**config.mk**
```make
export PLATFORM = ihp-sg13g2
export DESIGN_NAME = fp_cmp_scheduler
export DESIGN_NICKNAME = d
export VERILOG_FILES = /design/src/rtl/fp_cmp_scheduler.sv
export SDC_FILE = /design/constraint.sdc
export NUM_CORES = 1
export LEC_CHECK = 0
export ABC_CLOCK_PERIOD_IN_PS = 2300
export BUFFER_PORTS_ARGS = -buffer_cell sg13g2_buf_2
export CORE_MARGIN = 20
export CORE_UTILIZATION = 51
export DETAILED_ROUTE_END_ITERATION = 10
export PLACE_DENSITY_LB_ADDON = 0.05
export SYNTH_ARGS = -nofsm -noshare
export SYNTH_HDL_FRONTEND = slang
export SYNTH_SLANG_ARGS = --single-unit
```
**constraint.sdc**
```tcl
create_clock -name clk -period 2.3 [get_ports clk]
set_input_delay 0.345 -clock clk [delete_from_list [all_inputs] [get_ports clk]]
set_output_delay 0.345 -clock clk [all_outputs]
set_load 0.05 [all_outputs]
```
**src/rtl/fp_cmp_scheduler.sv**
```systemverilog
// Round-robin scheduler sharing one registered fp_gt comparator
// among NUM_REQ requesters with held per-requester responses.
module fp_cmp_scheduler #(
  parameter int NUM_REQ = 4,
  parameter int IDX_W   = 2,
  parameter int CNT_W   = 16
) (
  input  logic                   clk,
  input  logic                   rst,
  input  logic [NUM_REQ-1:0]     req_valid,
  output logic [NUM_REQ-1:0]     req_ready,
  input  logic [32*NUM_REQ-1:0]  req_a,
  input  logic [32*NUM_REQ-1:0]  req_b,
  output logic [NUM_REQ-1:0]     rsp_valid,
  output logic [NUM_REQ-1:0]     rsp_gt,
  input  logic [NUM_REQ-1:0]     rsp_ready,
  output logic [IDX_W-1:0]       grant_idx,
  output logic                   busy,
  output logic [CNT_W-1:0]       cmp_count
);

  localparam int JW = IDX_W + 1;

  logic [NUM_REQ-1:0] pend;
  logic [NUM_REQ-1:0] elig;
  logic [NUM_REQ-1:0] grant_oh;
  logic [NUM_REQ-1:0] wr_oh;
  logic [NUM_REQ-1:0] hs;
  logic [IDX_W-1:0]   rr_ptr;
  logic [IDX_W-1:0]   win;
  logic [IDX_W-1:0]   s_idx;
  logic               win_vld;
  logic               grant;
  logic               gt;
  logic               s_vld;
  logic [31:0]        s_a;
  logic [31:0]        s_b;
  logic [31:0]        a_sel;
  logic [31:0]        b_sel;

  // Negative operands compare by inverted magnitude; equal negatives give 1.
  function automatic logic fp_gt(
    input logic [31:0] a,
    input logic [31:0] b
  );
    logic mag_gt;
    mag_gt = a[30:0] > b[30:0];
    if (a[31] != b[31]) return ~a[31];
    else if (a[31])     return ~mag_gt;
    else                return mag_gt;
  endfunction

  assign elig = req_valid & ~pend;

  always_comb begin
    logic [JW-1:0] jj;
    win_vld = 1'b0;
    win     = '0;
    jj      = '0;
    for (int k = 0; k < NUM_REQ; k++) begin
      jj = {1'b0, rr_ptr} + JW'(k);
      if (jj >= JW'(NUM_REQ)) jj = jj - JW'(NUM_REQ);
      if (!win_vld && elig[jj[IDX_W-1:0]]) begin
        win_vld = 1'b1;
        win     = jj[IDX_W-1:0];
      end
    end
  end

  assign grant     = win_vld & ~rst;
  assign grant_oh  = grant ? (NUM_REQ'(1) << win) : '0;
  assign req_ready = grant_oh;
  assign grant_idx = grant ? win : '0;

  always_comb begin
    a_sel = '0;
    b_sel = '0;
    for (int k = 0; k < NUM_REQ; k++) begin
      if (grant_oh[k]) begin
        a_sel = req_a[32*k +: 32];
        b_sel = req_b[32*k +: 32];
      end
    end
  end

  assign hs    = rsp_valid & rsp_ready;
  assign wr_oh = s_vld ? (NUM_REQ'(1) << s_idx) : '0;
  assign gt    = fp_gt(s_a, s_b);
  assign busy  = s_vld | (|pend);

  always_ff @(posedge clk) begin
    if (rst) begin
      pend      <= '0;
      rsp_valid <= '0;
      rsp_gt    <= '0;
      s_vld     <= 1'b0;
      s_idx     <= '0;
      s_a       <= '0;
      s_b       <= '0;
      rr_ptr    <= '0;
      cmp_count <= '0;
    end else begin
      s_vld <= grant;
      if (grant) begin
        s_a   <= a_sel;
        s_b   <= b_sel;
        s_idx <= win;
        if (win == IDX_W'(NUM_REQ-1)) rr_ptr <= '0;
        else                          rr_ptr <= win + 1'b1;
      end
      pend      <= (pend & ~hs) | grant_oh;
      rsp_valid <= (rsp_valid & ~hs) | wr_oh;
      rsp_gt    <= (rsp_gt & ~wr_oh) | (wr_oh & {NUM_REQ{gt}});
      if (s_vld && cmp_count != '1)
        cmp_count <= cmp_count + 1'b1;
    end
  end

endmodule

```
# Word-level counts from Yosys, hierarchy flattened
# Index checks and enable logic that the tools add are counted.
# classes
n_addsub	9
n_lt_le_gt_ge	9
eq_ne	3
n_shift	2
muxes	34
bitwise_logic	17
reduce_logical	8
# ops
operator	n
two-way mux 32 bit	8
> comparator 31 bit	1
bitwise AND 4 bit	6
two-way mux 2 bit	10
adder 16 x 1 -> 16 bit, second input constant	1
inequality test 16 bit, second input constant	1
less-than comparator 2 x 3 -> 1 bit, second input constant	4
inverter 4 bit	3
bitwise OR 4 bit	3
two-way mux 1 bit	10
greater-or-equal comparator 3 bit, second input constant	3
binary-select mux 1 bit (select 2 bit)	4
two-way mux 4 bit	2
left shift 1 x 2 -> 4 bit, first input constant	2
subtractor 2 x 1 -> 2 bit, second input constant	4
adder 2 x 2 -> 3 bit, second input constant	2
logical AND 1 bit	4
OR reduction 4 bit	1
adder 2 x 1 -> 3 bit, second input constant	1
greater-or-equal comparator 2 x 3 -> 1 bit, second input constant	1
logical NOT 1 bit	3
inverter 1 bit	3
adder 2 x 1 -> 2 bit, second input constant	1
equality test 2 bit, second input constant	1
3 further kinds	3
# totals
register_bits	97
inputBits	266
output_inout_bits	31
wordCells	91

# Longest topological paths before layout
# Gate-level depths: netlist of the first run.
# depth
word_depth	20
ltp_mapped	11
mapped_depth_nobuf	9

# Worst setup path before layout of the first run
# OpenSTA, ideal clock, no wires.
# synth_timing
path_kind	input -> output
start	in req_valid[2]
end	out req_ready[3]
arrival_time_ns	1.375
required_time_ns	1.955
path_slack_ns	0.580
stages	8
path_buffers	3
path_cell_list	nand2b_1 -> and4_1 -> buf_1 -> nor2_1 -> and2_1 -> and2_1 -> buf_2 -> buf_4
# synth_via
elab_chain_len	15
elab_cells_between_ends	26
cone_classes	shift: 1; mux: 17; bitwise: 2; reduce/logical: 6
# synth_lines
item	line	source
start, declared	10	input logic [NUM_REQ-1:0] req_valid,
bitwise AND 4 bit *	53	assign elig = req_valid & ~pend;
binary-select mux 1 bit (select 2 bit)	63	if (!win_vld && elig[jj[IDX_W-1:0]]) begin
two-way mux 1 bit (implied by the code)	63	
two-way mux 1 bit	63	
logical NOT 1 bit	63	
logical AND 1 bit	63	
two-way mux 1 bit	63	
logical NOT 1 bit	63	
logical AND 1 bit	63	
two-way mux 1 bit	63	
logical NOT 1 bit	63	
logical AND 1 bit	63	
two-way mux 2 bit / two-way mux 1 bit (equally long branches)	63	
left shift 1 x 2 -> 4 bit / bitwise AND 1 bit (equally long branches)	71, 70	
two-way mux 4 bit *	71	assign grant_oh = grant ? (NUM_REQ'(1) << win) : '0;
end, declared	11	output logic [NUM_REQ-1:0] req_ready,
# Mark *: on every way between the ends. The rest lies on a longest branch, timed or not. The select of a mux whose other input is x is not followed.

# Final worst setup path of the first run
# layout_timing
start	reg pend[0]
end	out req_ready[1]
# layout_via
elab_chain_len	16
elab_cells_between_ends	27
cone_classes	shift: 1; mux: 17; bitwise: 3; reduce/logical: 6
# layout_lines
item	line	source
start, declared	24	logic [NUM_REQ-1:0] pend;
start signal, assigned	111	pend <= (pend & ~hs) | grant_oh;
inverter 4 bit *	53	
bitwise AND 4 bit *	53	
binary-select mux 1 bit (select 2 bit)	63	
two-way mux 1 bit (implied by the code)	63	
two-way mux 1 bit	63	
logical NOT 1 bit	63	
logical AND 1 bit	63	
two-way mux 1 bit	63	
logical NOT 1 bit	63	
logical AND 1 bit	63	
two-way mux 1 bit	63	
logical NOT 1 bit	63	
logical AND 1 bit	63	
two-way mux 2 bit / two-way mux 1 bit (equally long branches)	63	
left shift 1 x 2 -> 4 bit / bitwise AND 1 bit (equally long branches)	71, 70	
two-way mux 4 bit *	71	
# Marked as above.

==> results of run 1 <==
cell usage in the layout, fill, tap and decap left out, drive strengths merged:
cell type,instances
nand3,10
mux2,30
nor2b,28
nand3b,6
buf,396
a21o,4
a21oi,94
nor3,8
nor4,6
inv,40
nand2b,34
dfrbpq,97
or4,5
and2,9
nand4,11
a221oi,45
nand2,155
tiehi,97
mux4,5
o21ai,61
xor2,7
nor2,65
and4,2
xnor2,20
a22oi,25
power groups by stage:
stage,Combinational [uW],Sequential [uW],Clock [uW]
after global routing,1900,2910,1670
after floorplan,1220,2850,0
after detailed placement,1690,2900,0
after CTS,1710,2880,1610
final,1720,2880,1580
after global placement,1670,2890,0
worst max path at each step:
stage | depth (start not counted) | endpoint | from
floorplan | 8 | req_ready[3] | req_valid[2]
finish | 8 | req_ready[1] | pend[0]
global placement | 10 | s_b[18] | req_valid[2]
detailed placement | 10 | s_b[18] | req_valid[2]
CTS | 8 | req_ready[1] | pend[0]
global route | 8 | req_ready[1] | pend[0]
through the flow:
step	setup slack, ns	utilization [%]
floorplan	0.5797	-
global placement	0.4048	68.25
detailed placement	0.3510	68.25
CTS	0.2786	71.98
global route	0.1246	71.98
finish	0.2671	71.98
registers in the layout, indices dropped and copies added, names as in the netlist:
name and count:
rsp_gt 4, s_vld 1, pend 4, cmp_count 16
rsp_valid 4, rr_ptr 2, s_a 32, s_b 32
s_idx 2
kinds of logic (layout without fill, tap and decap cells):
kind of cell	count (synthesis)	after routing
other	1	97
muxes	35	35
xor gates and xnor gates	27	27
DFF	97	97
buffers and inverters	82	436
AOI/OAI and AO/OA	229	229
and+or+nand+nor	339	339
per-layer routing:
layer | vias up | share of wire [%] | track usage [%]
Metal2 | 3118 | 50 | 28.20
Metal5 | - | 0.071 | 0
Metal4 | 2 | 2.2 | 0.07376
Metal3 | 137 | 48 | 21.15
Metal1 | 3725 | - | -
cell type report:
type	count	area, sq um	area share (%)
multi-input combinational	630	6296	39.24
clock inverter	15	81.65	0.5089
sequential	97	4752	29.62
clock buffer	17	749.3	4.670
timing repair buffer	379	3326	20.73
inverter	25	136.1	0.8481
tie	97	704.0	4.388
worst reg2reg max path, delay by kind of cell (launching register included):
kind,cells,stage delay (ns)
xor gates and xnor gates,1,0.12
muxes,1,0.27
and+or+nand+nor,4,0.86
AOI/OAI and AO/OA,2,0.28
DFF,1,0.25
==> impl_results.md, run 1 <==
- Core ar.: 22290 sq um
- Final setup fails: 0
- Post-CTS Hold Buffers: 0
- Crit path time final: 2.033 ns
- Synth top cells by count: 155 x nand2_1, 97 x dfrbpq_1, 93 x a21oi_1
- GPL Wtd Cong: 0.6436
- # Taps: 0
- Synthesis-to-layout area growth: 36.97%
- Largest area contributor in the netlist: dfrbpq_1
- Slew @ Worst Pin: 0.4123 ns
- Final setup skew: 0.005901 ns
- CP Launch Type: register
- HP Class: in2reg
- Fillers: between 1k and 1.5k
- Violated checks: fanout limit
- HPWL Detailed: 28.66 mm
- Flop pwr share: 46.6%
- CP delay by family, top: buffers and inverters
- Most used cell, CP: buf_2
- Num CTS Buffers: 17
- Top-count cell post-synth: nand2_1
- Worst hold slack: 0.2072 ns
- Drt total wl: 33.85 mm
- Clock-pin slew on the worst setup and hold paths: 0.03 ns
- Xor/xnor cell area share of the yosys netlist: 3.346%
- Metal2 Routed Length: between 15 and 20 mm
- Worst flop-to-flop path startpoint: s_b[29]
- Clk pwr share: 25.6%
- Cell variety after synth: 32
- Setup Crit Path Kind: reg2out
- Total power: between 6000 and 7000 uW
- Vias after detailed routing: 6982
- DR WL Metal4: 747 microns
- Die extent in y: 191.6 microns
- Final net count: 1513
- Design area: 16040 sq um
- TritonCTS clock tree: built
- Inst Count DP: 1228
- Hold endpoint: s_a[5]
- R2r setup slk: 0.42 ns
- Largest family of logic cells by synthesized area: simple AND/OR/NAND/NOR gates
- Wire per inst: 26.86 microns
- Slew headroom: 83.56%
- Crit-path max cell delay: 0.20 ns
- Final std cells w/o fill: 1260
- Net Sw Power: 1642 uW
- DR pass1 iterations: 4
- Port-buffer cells: 296
- Max Cap Viol: 0
- Post-synthesis compound-gate area fraction: between 20% and 30%
- Count of clock tree sinks: 97
- RSZ-0062 raised after global routing: false
- Share of layout cells above drive strength 1: 26.19%
- Worst-skew pair later-pin latency: 0.30 ns
- CP max-delay cell: dfrbpq_1
- WP data arrival: around 1.7 ns
- Total grt overflow: 0
- FF-to-FF End: rsp_gt[1]
- Sequential area share after synthesis: 40.57%
- Mux contribution to synthesized area: ~6.3%
- Vias in the first global route: 7216
- WP buf/inv: 3
- Syn Area/Cell: approximately 14 sq um
- Worst path required time: around 2.0 ns
- Site Rows: 39
- Final Max Tran Viols: 0
- Via density: 5.541
- Worst reg2reg path depth: 8
- Setup TNS: 0 ns
- First-pass GRT wire length: 49.62 mm
- Metal3 WL: 16.29 mm
- GRT Util Overall: 12.17%
- VDD IR max: 7.267 mV
- Synth warnings: 1
- Bufs on Longest Clock Path: 2
- Main synth FF type: dfrbpq_1
- Iteration-0 DRC Markers: 334
- Cell Int Power: about 4500 uW
- Critical path peak fanout: 8
- Chip width: 191.6 microns
- Drt drc: 0
- Gate power share: 27.9%
- Ant. Diodes: 0
- Synth top area cells: dfrbpq_1 41%, nand2_1 9.6%, a21oi_1 7.2%, a221oi_1 5.6%, o21ai_1 4.7%
- Antenna Nets Post-Route: 0
- Final hold viol count: 0
- Sw frac: 26.59%
- Period Utilization, post-route: 88.39%
- Synth Instances: 810
- Initial antenna violation count: 0
- Max-fanout violation count: 1
- Io pins: 297
- Max frequency: 491.9 MHz
- Pleak: 0.4816 uW
- Hold path depth: 3
- Post-Syn Area: 11710 sq um
- Power per standard cell area: 384.9 nW/um^2
- Yosys reg bits: 97
- # resized after CTS: 0
- Simple-gate share of the synthesized area: 23.72%
- Die Area: 36690 sq um
- H-Tree Depth: 4
- Area of placed instances: approximately 15000 sq um
- Hold Crit Start: req_a[5]
- Synth top area share: 40.57%
- Critical path cell sequence: nand2b_1, o21ai_1, and2_1, a21oi_1, buf_2, nor4_1, buf_1, buf_2
- Crit. End Element: output pin
- Root buf cell: buf_8
- Setup bufs post-CTS: 0
- Outcome: finished, violations left
- Initial core utilization: roughly 53%
- Maximum number of pins on one net before global-route repair: 17
No activity file was read; power rests on OpenSTA's default activity.
==> run 2, diff against run 1 <==
--- a/config.mk
+++ b/config.mk
@@ -7,8 +7,10 @@
 export LEC_CHECK = 0
 export ABC_CLOCK_PERIOD_IN_PS = 2300
 export BUFFER_PORTS_ARGS = -buffer_cell sg13g2_buf_2
+export CELL_PAD_IN_SITES_DETAIL_PLACEMENT = 1
+export CELL_PAD_IN_SITES_GLOBAL_PLACEMENT = 1
 export CORE_MARGIN = 20
-export CORE_UTILIZATION = 51
+export CORE_UTILIZATION = 38
 export DETAILED_ROUTE_END_ITERATION = 10
 export PLACE_DENSITY_LB_ADDON = 0.05
 export SYNTH_ARGS = -nofsm -noshare
==> run 2 against run 1 <==
Effect of this change:
- cell count shrank 0.16%
- the run still ends with fanout limit unresolved
- setup slack worse by 0.023 ns
- highest routed layer is now Metal4
- total power grew 0.72%
- sequential power about the same
- register-to-register slack barely moved
- critical path type unchanged
- routed wire length is 12% higher
==> impl_results.md, run 2 (same netlist as run 1, synthesis figures left out) <==
- Outcome: finished, violations left
- Count of clock tree sinks: 97
- Share of layout cells above drive strength 1: roughly 26%
- Wire per inst: 30.01 microns
- Worst path required time: about 2 ns
- Crit-path max cell delay: 0.23 ns
- Final hold viol count: 0
- CP Launch Type: register
- HP Class: in2reg
- # Taps: 0
- Core ar.: 29800 sq um
- Pleak: a little over 0.8 uW
- Largest regs: s_a: 32 flops, s_b: 32 flops, cmp_count: 16 flops
- Crit. End Element: output pin
- Site Rows: 45
- Metal2 Routed Length: 20.91 mm
- HPWL Detailed: 32.33 mm
- Ant. Diodes: 0
- Violated checks: fanout limit
- Max frequency: 486.5 MHz
- Setup Crit Path Kind: reg2out
- Maximum number of pins on one net before global-route repair: 17
- Final net count: between 1.5k and 2k
- Critical path cell sequence: nand2b_1, o21ai_1, and2_1, a21oi_1, buf_2, nor4_1, buf_1, buf_2
- Via density: 5.468
- Total power: 6220 uW
- Iteration-0 DRC Markers: 318
- DR pass1 iterations: 4
- Post-CTS Hold Buffers: 0
- GRT Util Overall: between 10% and 20%
- Io pins: 297
- H-Tree Depth: 4
- TritonCTS clock tree: built
- Bufs on Longest Clock Path: 2
- Inst Count DP: 1226
- CP max-delay cell: buf_1
- CP delay by family, top: buffers and inverters
- Total grt overflow: 0
- Vias after detailed routing: 6879
- Most common cell after layout, fill and taps aside: buf_2
- Setup TNS: 0 ns
- Chip width: 215.6 microns
- Antenna Nets Post-Route: 0
- Slew headroom: 84.30%
- Die extent in y: 215.6 microns
- Clock-pin slew on the worst setup and hold paths: ~0.030 ns
- Drt drc: 0
- Worst-skew pair later-pin latency: 0.30 ns
- # resized after CTS: 0
- Max-fanout violation count: 1
- Period Utilization, post-route: ~90%
- Vias in the first global route: 7465
- VDD IR max: roughly 7.5 mV
- Metal3 WL: around 16 mm
- Setup bufs post-CTS: 0
- Final setup skew: 0.009763 ns
- Initial core utilization: 39.31%
- Synthesis-to-layout area growth: 36.66%
- Power per standard cell area: a little under 400 nW/um^2
- Final Max Tran Viols: 0
- Root buf cell: buf_8
- Port-buffer cells: between 200 and 300
- WP data arrival: 1.71 ns
- First-pass GRT wire length: 55.00 mm
- Final std cells w/o fill: 1258
- Num CTS Buffers: 17
- Final setup fails: 0
- Max Cap Viol: 0
- DR WL Metal4: 759 microns
- Slew @ Worst Pin: 0.3936 ns
- GPL Wtd Cong: approximately 0.60
- Most used cell, CP: buf_2
- Die Area: 46470 sq um
- Initial antenna violation count: 0
- Most frequent cells in the layout: 301 x buf_2, 155 x nand2_1, 97 x dfrbpq_1, 97 x tiehi, 93 x a21oi_1
- RSZ-0062 raised after global routing: false
- WP buf/inv: 3
- Crit path time final: 2.055 ns
- Critical path peak fanout: 8
- Drt total wl: 37.75 mm
-- run 2: cell count changes in the layout (fill, tap and decap cells not counted), sizes merged --
cell	change
buf	-2
-- run 2: area by class of cell --
cell class / count / area [sq um]
Timing Repair Buffer: 377 / 3290
Clock buffer: 17 / 749.3
Tie cell: 97 / 704.0
Clock inverter: 15 / 81.65
Fill cell: 2157 / 13790
Sequential cell: 97 / 4752
Inverter: 25 / 136.1
Multi-Input combinational cell: 630 / 6296
-- run 2: layer usage --
layer,track usage (%),vias up,share of wire [%]
Metal2,27.59,3081,55
Metal4,0,0,2.0
Metal5,0,-,0
Metal1,-,3723,-
Metal3,16.33,75,43
-- run 2: path summary, 6_finish.rpt --
check	start	endpoint	slack, ns	cells after the start
setup / recovery	pend[0]	req_ready[1]	0.24	8
hold / removal	req_a[56]	s_a[24]	0.21	3
setup reg to reg	s_b[26]	rsp_gt[1]	0.43	8
hold reg to reg	rsp_gt[0]	rsp_gt[0]	0.31	2
-- run 2: per-stage QoR --
| stage | utilization (%) | cell area (sq um) | setup WS [ns] | hold slack [ns] |
|---|---|---|---|---|
| 2_1_floorplan | - | 12410 | 0.5797 | 0.2813 |
| 3_3_place_gp | 50.93 | 15180 | 0.3499 | 0.2884 |
| 3_5_place_dp | 50.93 | 15180 | 0.2929 | 0.3023 |
| 4_1_cts | 53.72 | 16010 | 0.1826 | 0.1841 |
| 5_1_grt | 53.72 | 16010 | 0.001580 | 0.1811 |
| 6_report | 53.72 | 16010 | 0.2446 | 0.2063 |
-- run 2: worst register-to-register path, delay by kind of cell, from the launching register on --
| family | cells | stage delay (ns) |
|---|---|---|
| mux | 1 | 0.26 |
| flops | 1 | 0.25 |
| simple gates | 4 | 0.85 |
| xor+xnor | 1 | 0.13 |
| compound gates | 2 | 0.28 |
-- run 2: report_power, final --
part           internal, uW  switching, uW
clock network          1060            544
registers              2690            210
logic                   773            944
==> run 3, diff against run 2 <==
--- a/config.mk
+++ b/config.mk
@@ -7,10 +7,11 @@
 export LEC_CHECK = 0
 export ABC_CLOCK_PERIOD_IN_PS = 2300
 export BUFFER_PORTS_ARGS = -buffer_cell sg13g2_buf_2
+export CAP_MARGIN = 5
 export CELL_PAD_IN_SITES_DETAIL_PLACEMENT = 1
 export CELL_PAD_IN_SITES_GLOBAL_PLACEMENT = 1
 export CORE_MARGIN = 20
-export CORE_UTILIZATION = 38
+export CORE_UTILIZATION = 25
 export DETAILED_ROUTE_END_ITERATION = 10
 export PLACE_DENSITY_LB_ADDON = 0.05
 export SYNTH_ARGS = -nofsm -noshare
==> run 3 against run 2 <==
Effect of this change:
- via count rose by 1.8%
- register-to-register slack barely moved
- largest cell class unchanged
- non-clock buffer count rose by 1
- the run still ends with fanout limit unresolved
- clock power barely moved
- final area rose by 0.33%
- cell count barely moved
- setup slack improved by 0.0030 ns
- sequential share of layout area fell by 0.097 points
==> impl_results.md, run 3 (same netlist as run 1, synthesis figures left out) <==
- TritonCTS clock tree: built
- Area occupied by multi-input gates: 6296 sq um
- Final Max Tran Viols: 0
- Setup TNS: 0 ns
- Flip-flop and latch area: 4752 sq um
- Final setup skew: 0.003777 ns
- Io pins: 297
- WP data arrival: 1.71 ns
- GRT Util Overall: 8.394%
- Ant. Diodes: 0
- Initial antenna violation count: 0
- Slew @ Worst Pin: 0.4102 ns
- HPWL Detailed: 36.60 mm
- Core ar.: 45720 sq um
- Port-buffer cells: 296
- VDD IR max: between 9 and 10 mV
- Max-fanout violation count: 1
- Vias after detailed routing: 7004
- Antenna Nets Post-Route: 0
- First-pass GRT wire length: 60.11 mm
- Net Sw Power: 1781 uW
- Max Cap Viol: 0
- Cell Int Power: 4545 uW
- # Taps: 0
- Fillers: 3424
- Die Area: 65770 sq um
- Iteration-0 DRC Markers: 313
- Clk pwr share: between 20% and 30%
- Most common cell after layout, fill and taps aside: buf_2
- Worst-skew pair later-pin latency: 0.30 ns
- Vias in the first global route: 7814
- Setup Crit Path Kind: reg2out
- Setup bufs post-CTS: 0
- Power per standard cell area: 394.0 nW/um^2
- Violated checks: fanout limit
- Final hold viol count: 0
- CP Launch Type: register
- Inst Count DP: 1227
- Wire per inst: around 33 microns
- Final net count: 1512
- Chip width: 256.5 microns
- Post-CTS Hold Buffers: 0
- Max frequency: 487.2 MHz
- Outcome: finished, violations left
- Critical path peak fanout: 8
- Sw frac: approximately 28%
- HP Class: in2reg
- Bufs on Longest Clock Path: 2
- Most frequent cells in the layout: 304 x buf_2, 155 x nand2_1, 97 x dfrbpq_1, 97 x tiehi, 93 x a21oi_1
- Root buf cell: buf_8
- Worst setup margin: 0.2476 ns
- Final std cells w/o fill: 1259
- Crit path time final: 2.052 ns
- Site Rows: 56
- Period Utilization, post-route: approximately 89%
- Die extent in y: 256.5 microns
- Via density: 5.563
- Largest regs: s_a: 32 flops, s_b: 32 flops, cmp_count: 16 flops
- # resized after CTS: 0
- Crit. End Element: output pin
- Synthesis-to-layout area growth: 37.11%
- Clock-pin slew on the worst setup and hold paths: around 0.030 ns
- Drt drc: 0
- Total grt overflow: 0
- Initial core utilization: 25.62%
- Final setup fails: 0
- Maximum number of pins on one net before global-route repair: 17
- Worst path required time: 1.96 ns
- RSZ-0062 raised after global routing: false
- Slew headroom: a little over four fifths
- Num CTS Buffers: 17
- H-Tree Depth: 4
- DR pass1 iterations: 4
- Count of clock tree sinks: 97
- Worst Setup Slack post-DPL: 0.3429 ns
- R2r setup slk: 0.44 ns
- Pleak: 1.821 uW
- GPL Wtd Cong: 0.5783
- Gate power share: 28.4%
- Flop pwr share: 45.8%
- Share of layout cells above drive strength 1: 26.37%
- Drt total wl: 42.05 mm
## run 3: power groups by stage
stage	combinational (uW)	sequential, uW	clock (uW)
floorplan	1220	2850	0
global placement	1810	2940	0
detailed placement	1810	2940	0
CTS	1820	2920	1680
global route	2010	2950	1740
finish	1790	2900	1630
## run 3: metal layers
| layer | share of wire [%] | GRT usage, % | up-vias | routed length [microns] |
|---|---|---|---|---|
| Metal3 | 43 | 13.37 | 65 | 18170 |
| Metal4 | 0.93 | 0 | 0 | 393 |
| Metal2 | 56 | 21.00 | 3209 | 23490 |
| Metal5 | 0 | 0 | - | 0 |
| Metal1 | - | - | 3730 | - |
## run 3: through the flow
stage               instance area, sq um  util (%)  power [uW]  hold slack [ns]
floorplan                          12410         -        4070           0.2813
global placement                   15230     33.31        4748           0.3032
detailed placement                 15230     33.31        4750           0.3010
CTS                                16060     35.13        6416           0.1739
global route                       16060     35.13        6696           0.1711
finish                             16060     35.13        6327           0.1993
## run 3: path summary, 6_finish.rpt
kind,startpoint,endpoint,depth (start not counted)
worst max register to register,s_b[29],rsp_gt[1],8
worst max-delay path,rr_ptr[1],req_ready[1],7
worst min register to register,rsp_valid[2],rsp_valid[2],2
worst min-delay path,req_b[9],s_b[9],3
## run 3: area by class of cell
cell class	instances	area share (%)
Clock buffer	17	4.666
Clock inverter	15	0.5084
Inverter	25	0.8473
Multi-Input combinational cell	630	39.20
Sequential cell	97	29.59
Tie cell	97	4.383
Timing Repair Buffer	378	20.81
## run 3: worst max-delay path: stages, from the launching register on
cell and delay (ns):
dfrbpq_1 0.23, nand3b_1 0.13, nand2_1 0.06, a21o_1 0.12
a21oi_1 0.16, nor4_1 0.19, buf_1 0.29, buf_2 0.22
